### config.mk
export PLATFORM = ihp-sg13g2
export DESIGN_NAME = seq_add64_ctrl
export DESIGN_NICKNAME = d
export VERILOG_FILES = /design/src/rtl/seq_add64_ctrl.sv
export SDC_FILE = /design/constraint.sdc
export NUM_CORES = 1
export LEC_CHECK = 0
export BUFFER_PORTS_ARGS = -buffer_cell sg13g2_buf_4
export CORE_MARGIN = 22
export CORE_UTILIZATION = 44
export CTS_BUF_LIST = sg13g2_buf_4
export DETAILED_ROUTE_END_ITERATION = 8
export GPL_TIMING_DRIVEN = 1
export PLACE_DENSITY = 0.67
export RECOVER_POWER = 25
export SYNTH_ARGS = -nofsm -noshare
export SYNTH_HDL_FRONTEND = slang
export SYNTH_SLANG_ARGS = --single-unit
### constraint.sdc
create_clock -name clk -period 2.2 [get_ports clk]
set_input_delay 0.22 -clock clk [delete_from_list [all_inputs] [get_ports clk]]
set_output_delay 0.22 -clock clk [all_outputs]
set_load 0.02 [all_outputs]
### src/rtl/seq_add64_ctrl.sv
// rtl/seq_add64_ctrl.sv - slice-serial W-bit adder reusing one SLICE_W-bit ripple-carry slice
module seq_add64_ctrl #(
  parameter int SLICE_W  = 8,
  parameter int N_SLICES = 8
) (
  input  logic                        clk,
  input  logic                        rst_n,
  input  logic                        start,
  input  logic [SLICE_W*N_SLICES-1:0] a,
  input  logic [SLICE_W*N_SLICES-1:0] b,
  input  logic                        cin,
  output logic                        busy,
  output logic                        done,
  output logic [SLICE_W*N_SLICES-1:0] sum,
  output logic                        cout,
  output logic                        overflow
);

  localparam int W     = SLICE_W * N_SLICES;
  localparam int CNT_W = (N_SLICES > 1) ? $clog2(N_SLICES) : 1;
  localparam logic [CNT_W-1:0] LAST = CNT_W'(N_SLICES - 1);

  typedef enum logic [1:0] {IDLE, RUN, DONE} state_t;

  state_t             state;
  logic [W-1:0]       la;
  logic [W-1:0]       lb;
  logic [CNT_W-1:0]   cnt;
  logic               c;

  int                 base;
  logic [SLICE_W-1:0] sa;
  logic [SLICE_W-1:0] sb;
  logic [SLICE_W-1:0] ss;
  logic [SLICE_W:0]   ch;

  // Shared slice adder: selects slice cnt of the latched operands and ripples the carry bit by bit
  always_comb begin
    base  = int'(cnt) * SLICE_W;
    sa    = la[base +: SLICE_W];
    sb    = lb[base +: SLICE_W];
    ss    = '0;
    ch    = '0;
    ch[0] = c;
    for (int i = 0; i < SLICE_W; i++) begin
      ss[i]   = sa[i] ^ sb[i] ^ ch[i];
      ch[i+1] = (sa[i] & sb[i]) | (ch[i] & (sa[i] ^ sb[i]));
    end
  end

  // Control FSM and result registers; reset wins over start and over RUN progress
  always_ff @(posedge clk) begin
    if (!rst_n) begin
      state    <= IDLE;
      la       <= '0;
      lb       <= '0;
      cnt      <= '0;
      c        <= 1'b0;
      busy     <= 1'b0;
      done     <= 1'b0;
      sum      <= '0;
      cout     <= 1'b0;
      overflow <= 1'b0;
    end else begin
      case (state)
        IDLE, DONE: begin
          done <= 1'b0;
          if (start) begin
            la    <= a;
            lb    <= b;
            c     <= cin;
            cnt   <= '0;
            busy  <= 1'b1;
            state <= RUN;
          end else begin
            state <= IDLE;
          end
        end
        RUN: begin
          sum[base +: SLICE_W] <= ss;
          c                    <= ch[SLICE_W];
          if (cnt == LAST) begin
            cnt      <= '0;
            state    <= DONE;
            busy     <= 1'b0;
            done     <= 1'b1;
            cout     <= ch[SLICE_W];
            // Signed overflow: carry into the sign bit differs from carry out of it
            overflow <= ch[SLICE_W-1] ^ ch[SLICE_W];
          end else begin
            cnt <= cnt + 1'b1;
          end
        end
        default: begin
          state <= IDLE;
          busy  <= 1'b0;
          done  <= 1'b0;
        end
      endcase
    end
  end

endmodule

==> metrics, run 1 <==
status=complete, no violations; Req. time, crit path=2.46 ns; # DRC=0; Main synth FF type=dfrbpq_1; vias in the first global route=9187; Design Area, Final=24900 sq um; Syn Inst Count=1039; final clock skew=0.0116 ns; dpl hpwl=33500 um; min cycle time layout=2.01 ns; Slew @ Worst Pin=0.618 ns; first-pass GRT wire length=63700 um; clk slew on worst S/H paths=0.04 ns; Final setup viols=0; Tcrit/Tclk final=91.5%; vias per inst=5.36; Cell Pwr Density=318 nW/um^2; I/O pin total=200; Hold Crit Class=input pin to flop; setup_tns=0 ns; H-tree levels=3; CP max stage delay=0.26 ns; Lkg Pwr=1140 nW; CP endpoint kind=flop; drt wl/cell=25.9 um; maximum vdd drop=4.85 mV; total power=7.92 mW; Final nets=1761; share of cells above drive strength 1=12.5%; crit start category=flop; Max clock buf depth=3; critical path arrival=2.27 ns; Post-Route WL=42700 um; CP Class=flop to flop; critical path peak fanout=8; slowest CP cell=mux4_1; Total GRT Usage=8.95%; Placement Rows=53; ordered list of cells on the worst path=buf_8 -> buf_2 -> mux4_1 -> mux2_1 -> a21oi_1 -> or3_1 -> a21o_1 -> a21oi_1 -> nor4_2 -> buf_2 -> o21ai_1; max-slew violations=0; DR iter-0 viols=446; synth warn=1; Fmax achieved=497 MHz; antenna violations before repair=0; Die Y=248 um; synth unique cells=31; mean area per synthesized cell=17.7 sq um; most frequent cells in the layout=dfrbpq_1, tiehi, buf_4, nand2_1, a21oi_1; Antenna Nets Post-Route=0; #FFs+latches synth=202; Clock Latency Late Sink=0.38 ns; TritonCTS clock tree=built; sequential share of the synthesized area=53.9%; synthesized cell area=18400 sq um; RSZ-0062 raised after global routing=false; Port Buffer Count=199; largest net degree at the start of global routing=9; CTS Buf Count=46; number of detailed-route iterations in the first pass=5; Initial Utilization=44.9%; core area=40900 sq um; RD Place Congestion=0.544; vias=8820; max-cap viol count=0; area grow syn2layout=35.7%; Root Buffer=buf_4; grt ovf=0; hold_ws=0.00914 ns; Post-DP Area=22800 sq um; chip width=248 um; die area=61600 sq um; clock sink count=202; TAP cells=0; slew margin rel.=75.4%; final hold violation count=0; max-fanout violation count=0; n_diodes=0
## flip-flops by register name (all words and copies together) (netlist names)
register and cells:
lb 64, cnt 3, done 1, la 64
state 2, overflow 1, sum 64, busy 1
cout 1, c 1
## kinds of logic after synthesis
group | synth area share, %
AND/OR/NAND/NOR | 20.1
AO/OA/AOI/OAI | 11.8
flip-flops | 53.9
buffers and inverters | 4.94
multiplexers | 8.22
XOR/XNOR | 1.03
other | 0.0395
## worst max-delay path: cells and delay by family (launching register included)
family | cells | cell delay (ns)
AO/OA/AOI/OAI | 4 | 0.50
buffers and inverters | 3 | 0.47
multiplexers | 2 | 0.42
AND/OR/NAND/NOR | 2 | 0.28
flip-flops | 1 | 0.23
## layer usage
metal | GRT usage [%] | wire length [um] | vias up
Metal5 | 0 | 8 | -
Metal4 | 0.0569 | 736 | 2
Metal3 | 15.4 | 19900 | 160
Metal2 | 20.9 | 22100 | 3953
Metal1 | - | - | 4705
## final timing paths
kind | startpoint | end | slack (ns) | depth (start not counted)
worst min register to register | done | done | 0.29 | 2
worst min-delay path | b[31] | lb[31] | 0.009 | 3
worst max register to register | cnt[0] | sum[15] | 0.19 | 11
worst max-delay path | cnt[0] | sum[15] | 0.19 | 11
## through the flow
step                      instances  util (%)  worst slack, ns
after floorplan                1240         -            0.460
after global placement         1472      55.7            0.216
after detailed placement       1472      55.7            0.148
after CTS                      1589      59.7            0.128
after global routing           1647      60.9           0.0570
final                          1647      60.9            0.187
## report_power, final
group          total (mW)  internal (mW)  switching [mW]
registers            5.21           5.15          0.0629
logic               0.954          0.515           0.438
clock network        1.76          0.843           0.920
total                7.92           6.50            1.42
## cell usage after synthesis (all sizes together), types with 10 or more instances
library cell  count  area, sq um
buf              83          869
nand3            13          118
or2              10         90.7
dfrbpq          202         9900
o21ai            51          463
nand2b          134         1220
mux2             22          403
and2             19          172
nand2           181         1310
mux4             29         1100
a21oi           179         1640
nor2             50          363
nor3             23          209
## cell type report
cell class	instances	area, sq um
Fill cell	2176	16000
Clock inverter	17	98.0
Timing Repair Buffer	424	5150
Sequential cell	202	9900
Clock buffer	49	711
Multi-Input combinational cell	746	7550
Inverter	7	38.1
Tie cell	202	1470
## repair_timing
item	CTS	global route
hold endpoints to repair	52	57
setup endpoints to repair	0	12
setup buffers	0	1
hold buffers	51	57
gates resized for setup	0	4
No activity file was read; power rests on OpenSTA's default activity.
==> run 2: changes to the inputs <==
SETUP_SLACK_MARGIN = 0.3   (was default)
clock period = 2.5 ns   (was 2.2 ns; I/O delays follow)
==> metrics, run 2 (synthesized netlist as in run 1, its figures left out) <==
TritonCTS clock tree=built (unchanged); worst hold path depth=3 (unchanged); CP endpoint kind=flop (unchanged); Req. time, crit path=2.74 ns (was 2.46 ns); Max clock buf depth=3 (unchanged); FF-to-FF End=sum[15] (unchanged); number of detailed-route iterations in the first pass=4 (was 5); maximum vdd drop=19.1 mV (was 4.85 mV); status=complete, no violations (unchanged); clk slew on worst S/H paths=0.05 ns (was 0.04 ns); Gate power share=10.9% (was 12.0%); Placement Rows=53 (unchanged); crit path to=sum[15] (unchanged); Slew @ Worst Pin=0.494 ns (was 0.618 ns); Crit. Startpoint=cnt[0] (unchanged); setup_tns=0 ns (unchanged); TAP cells=0 (unchanged); critical path peak fanout=8 (unchanged); CP max stage delay=0.33 ns (was 0.26 ns); RD Place Congestion=0.545 (was 0.544); antenna violations before repair=0 (unchanged); sw frac=17.8% (was 17.9%); chip width=248 um (unchanged); H-tree levels=3 (unchanged); Clock Latency Late Sink=0.38 ns (about the same); critical path arrival=2.29 ns (was 2.27 ns); vias in the first global route=8929 (was 9187); largest net degree at the start of global routing=9 (unchanged); drt wl/cell=26.3 um (was 25.9 um); Lkg Pwr=1200 nW (was 1140 nW); clock sink count=202 (unchanged); max-fanout violation count=0 (unchanged); dpl hpwl=32900 um (was 33500 um); Reg power frac=66.6% (was 65.7%); Cell Pwr Density=295 nW/um^2 (was 318 nW/um^2); CTS Buf Count=45 (was 46); Initial Utilization=44.9% (unchanged); grt ovf=0 (unchanged); Tcrit/Tclk final=82.1% (was 91.5%); Regs by FF count=la (64), lb (64), sum (64) (unchanged); Fmax achieved=487 MHz (was 497 MHz); Root Buffer=buf_4 (unchanged); n_diodes=0 (unchanged); RR Startpoint=cnt[0] (unchanged); most common cell after layout, fill and taps aside=tiehi; RSZ-0062 raised after global routing=false (unchanged); Final setup viols=0 (unchanged); Hold Crit Class=input pin to flop (unchanged); core area=40900 sq um (unchanged); Final nets=1658 (was 1761); die area=61600 sq um (unchanged); slew margin rel.=80.3% (was 75.4%); ordered list of cells on the worst path=buf_1 -> mux4_1 -> mux2_1 -> a22oi_1 -> or3_1 -> nand2_1 -> nor4_1 -> nor4_2 -> buf_8 -> o21ai_1 (was buf_8 -> buf_2 -> mux4_1 -> mux2_1 -> a21oi_1 -> or3_1 -> a21o_1 -> a21oi_1 -> nor4_2 -> buf_2 -> o21ai_1); vias per inst=5.40 (was 5.36); max-slew violations=0 (unchanged); max-cap viol count=0 (unchanged); # DRC=0 (unchanged); clock group share of total power=22.6% (was 22.2%); share of cells above drive strength 1=13.6% (was 12.5%); Post-Route WL=40600 um (was 42700 um); min cycle time layout=2.05 ns (was 2.01 ns); R2R cell count=10 (was 11); internal power=5.66 mW (was 6.50 mW); internal reg-to-reg setup slack=0.45 ns (was 0.19 ns); slowest CP cell=mux4_1 (unchanged); final clock skew=0.0132 ns (was 0.0116 ns); Total GRT Usage=8.67% (was 8.95%); first-pass GRT wire length=61400 um (was 63700 um); Antenna Nets Post-Route=0 (unchanged); CP Class=flop to flop (unchanged); crit start category=flop (unchanged); I/O pin total=200 (unchanged); area grow syn2layout=27.0% (was 35.7%); total power=6.88 mW (was 7.92 mW); DR iter-0 viols=354 (was 446); Port Buffer Count=199 (unchanged); vias=8352 (was 8820); Switching Power=1.23 mW (was 1.42 mW); most frequent cells in the layout=tiehi, dfrbpq_1, buf_4, nand2_1, a21oi_1 (was dfrbpq_1, tiehi, buf_4, nand2_1, a21oi_1); Die Y=248 um (unchanged); final hold violation count=0 (unchanged)
## run 2: cell types whose count changed in the layout (fill, tap and decap cells not counted), sizes merged
| cell | previous run | this run |
|---|---|---|
| inv | 24 | 26 |
| buf | 365 | 357 |
| dlygate4sd3 | 108 | 14 |
## run 2: critical path: cells and delay by family, from the launching register on
kind / cells / cell delay [ns]
flops: 1 / 0.24
mux: 2 / 0.52
buf+inv: 2 / 0.36
compound gates: 2 / 0.27
simple gates: 4 / 0.52
## run 2: layer usage
metal	track usage, %	vias to the layer above	wire length (um)
Metal1	-	4497	-
Metal2	19.7	3752	20100
Metal3	15.4	101	19900
Metal4	0.0569	2	625
Metal5	0	-	7
## run 2: power groups by stage
stage | Clock (mW) | Combinational [mW] | Sequential (mW)
2_1_floorplan | 0 | 0.461 | 4.62
3_3_place_gp | 0 | 0.698 | 4.64
3_5_place_dp | 0 | 0.708 | 4.64
4_1_cts | 1.58 | 0.728 | 4.58
5_1_grt | 1.70 | 0.820 | 4.59
6_report | 1.55 | 0.748 | 4.58
## run 2: repair_timing
action,4_1_cts,5_1_grt
hold endpoints to repair,0,15
gates resized for setup,0,4
setup buffers,2,2
hold buffers,0,14
pin swaps,1,3
endpoints found under the setup margin,15,41
## run 2: final cells by class
cell class | count | area [sq um]
clock buffers | 49 | 711
clock inverters | 19 | 111
fillers | 2289 | 17600
inverters | 7 | 38.1
multi-input cells | 746 | 7550
flip-flops and latches | 202 | 9900
tie cells | 202 | 1470
repair buffers | 322 | 3530
## run 2: worst min path at each step
stage                       start  slack (ns)       to
after global routing        a[51]      0.0006   la[51]
final                       a[57]        0.04   la[57]
after floorplan            lb[11]        0.28   lb[11]
after global placement    sum[39]        0.28  sum[39]
after detailed placement  sum[39]        0.28  sum[39]
after CTS                   a[57]        0.01   la[57]
## run 2: stage by stage
stage	worst slack, ns	cell area [sq um]	std cells	hold slack (ns)	utilization (%)
after floorplan	0.760	19800	1240	0.283	-
after global placement	0.348	22600	1461	0.284	55.3
after detailed placement	0.243	22600	1461	0.284	55.3
after CTS	0.315	23500	1531	0.0137	57.5
after global routing	0.319	23300	1547	0.000625	57.0
final	0.446	23300	1547	0.0432	57.0
==> run 3: changes to the inputs <==
clock period = 2.05 ns   (was 2.5 ns; I/O delays follow)
==> metrics, run 3 (synthesized netlist as in run 1, its figures left out) <==
R2R cell count=10 (unchanged); TAP cells=0 (unchanged); die area=61600 sq um (unchanged); clock sink count=202 (unchanged); H-tree levels=3 (unchanged); CP Depth=10 (unchanged); number of detailed-route iterations in the first pass=4 (unchanged); most common cell after layout, fill and taps aside=tiehi (unchanged); CTS Buf Count=46 (was 45); CP Class=flop to flop (unchanged); dpl cells=1482 (was 1461); Die Y=248 um (unchanged); RSZ-0062 raised after global routing=true (was false); RD Place Congestion=0.544 (was 0.545); chip width=248 um (unchanged); critical path arrival=2.08 ns (was 2.29 ns); Crit. Startpoint=cnt[0] (unchanged); crit start category=flop (unchanged); Final setup viols=0 (unchanged); Cell Pwr Density=332 nW/um^2 (was 295 nW/um^2); I/O pin total=200 (unchanged); final hold violation count=0 (unchanged); Antenna Nets Post-Route=0 (unchanged); worst hold path depth=3 (unchanged); ordered list of cells on the worst path=buf_8 -> buf_16 -> mux4_1 -> mux2_2 -> xnor2_1 -> or4_1 -> a21o_2 -> o21ai_1 -> nand3_1 -> o21ai_1 (was buf_1 -> mux4_1 -> mux2_1 -> a22oi_1 -> or3_1 -> nand2_1 -> nor4_1 -> nor4_2 -> buf_8 -> o21ai_1); dpl hpwl=33400 um (was 32900 um); Top Family by Delay on Critical Path=simple AND/OR/NAND/NOR gates (was multiplexers); vias in the first global route=9527 (was 8929); slowest CP cell=dfrbpq_2 (was mux4_1); Buf/Inv on CP=2 (unchanged); Initial Utilization=44.9% (unchanged); drt wl/cell=25.8 um (was 26.3 um); clk slew on worst S/H paths=0.05 ns (about the same); Clock Latency Late Sink=0.37 ns (was 0.38 ns); Req. time, crit path=2.29 ns (was 2.74 ns); share of cells above drive strength 1=15.4% (was 13.6%); TritonCTS clock tree=built (unchanged); max-slew violations=0 (unchanged); DR iter-0 viols=380 (was 354); Final nets=1825 (was 1658); Hold Crit Class=input pin to flop (unchanged); maximum vdd drop=4.18 mV (was 19.1 mV); final clock skew=0.0163 ns (was 0.0132 ns); setup_tns=0 ns (unchanged); antenna violations before repair=0 (unchanged); internal reg-to-reg setup slack=0.21 ns (was 0.45 ns); critical path peak fanout=6 (was 8); Max clock buf depth=3 (unchanged); max-fanout violation count=0 (unchanged); most frequent cells in the layout=tiehi, dfrbpq_1, buf_1, buf_4, nand2_1 (was tiehi, dfrbpq_1, buf_4, nand2_1, a21oi_1); Root Buffer=buf_4 (unchanged); vias=9011 (was 8352); slew margin rel.=83.1% (was 80.3%); # DRC=0 (unchanged); Post-Route WL=44200 um (was 40600 um); grt ovf=0 (unchanged); crit path to=c (was sum[15]); RR Startpoint=cnt[0] (unchanged); Total GRT Usage=9.31% (was 8.67%); hold_ws=0.0388 ns (was 0.0432 ns); Design Area, Final=26000 sq um (was 23300 sq um); Fmax achieved=543 MHz (was 487 MHz); Post-DP Area=22800 sq um (was 22600 sq um); min cycle time layout=1.84 ns (was 2.05 ns); Regs by FF count=la (64), lb (64), sum (64) (unchanged); total power=8.64 mW (was 6.88 mW); largest net degree at the start of global routing=9 (unchanged); Post-Layout Cell Count=1712 (was 1547); max-cap viol count=0 (unchanged); CP max stage delay=0.24 ns (was 0.33 ns); CP endpoint kind=flop (unchanged); Slew @ Worst Pin=0.423 ns (was 0.494 ns); status=complete, no violations (unchanged); Crit path top cell by count=o21ai_1; vias per inst=5.26 (was 5.40); Tcrit/Tclk final=89.9% (was 82.1%); Placement Rows=53 (unchanged); Port Buffer Count=199 (unchanged); n_diodes=0 (unchanged); FF-to-FF End=c (was sum[15]); core area=40900 sq um (unchanged); first-pass GRT wire length=66100 um (was 61400 um); Lkg Pwr=1100 nW (was 1200 nW); area grow syn2layout=41.6% (was 27.0%)
## run 3: changes by cell type in the layout (fill, tap and decap cells not counted), sizes merged
cell	delta
inv	-1
buf	+52
dlygate4sd3	+114
## run 3: report_power, final
part,total (mW),switching (mW),internal [mW]
registers,5.59,0.0683,5.52
clock network,1.89,0.978,0.910
logic,1.16,0.508,0.650
## run 3: worst reg2reg max path, stage delays in order (launching register included)
cell	delay, ns
dfrbpq_2	0.24
buf_8	0.10
buf_16	0.07
mux4_1	0.22
mux2_2	0.17
xnor2_1	0.13
or4_1	0.24
a21o_2	0.19
o21ai_1	0.06
nand3_1	0.17
o21ai_1	0.14
## run 3: routing by layer
layer / vias up / global-route usage (%) / wire length (um)
Metal1: 4828 / - / -
Metal2: 4070 / 21.9 / 23000
Metal3: 109 / 15.9 / 20600
Metal4: 4 / 0.0498 / 654
Metal5: - / 0 / 8
## run 3: cell type report
cell class | instances | area (sq um)
clock buffer | 49 | 711
clock inverter | 18 | 111
timing repair buffer | 488 | 6020
multi-input combinational | 746 | 7740
sequential | 202 | 9900
tie | 202 | 1470
inverter | 7 | 38.1
fill | 2086 | 14900
## run 3: timing repair
item,4_1_cts,5_1_grt
setup buffers,22,13
gates resized for setup,38,30
endpoints found under the setup margin,51,59
endpoints found under the hold margin,112,20
pin swaps,11,35
hold buffers,108,20
## run 3: per-stage QoR
step	utilization (%)	worst slack [ns]
CTS	63.2	0.271
detailed placement	55.9	0.0545
finish	63.6	0.208
floorplan	-	0.310
global placement	55.9	0.124
global route	63.6	0.125
## run 3: how the worst min path moves through the flow
stage | to | start | slack, ns
2_1_floorplan | lb[11] | lb[11] | 0.28
3_3_place_gp | sum[31] | sum[31] | 0.28
3_5_place_dp | sum[15] | sum[15] | 0.29
4_1_cts | lb[18] | b[18] | 0.0001
5_1_grt | lb[1] | b[1] | 0.002
6_report | lb[1] | b[1] | 0.04
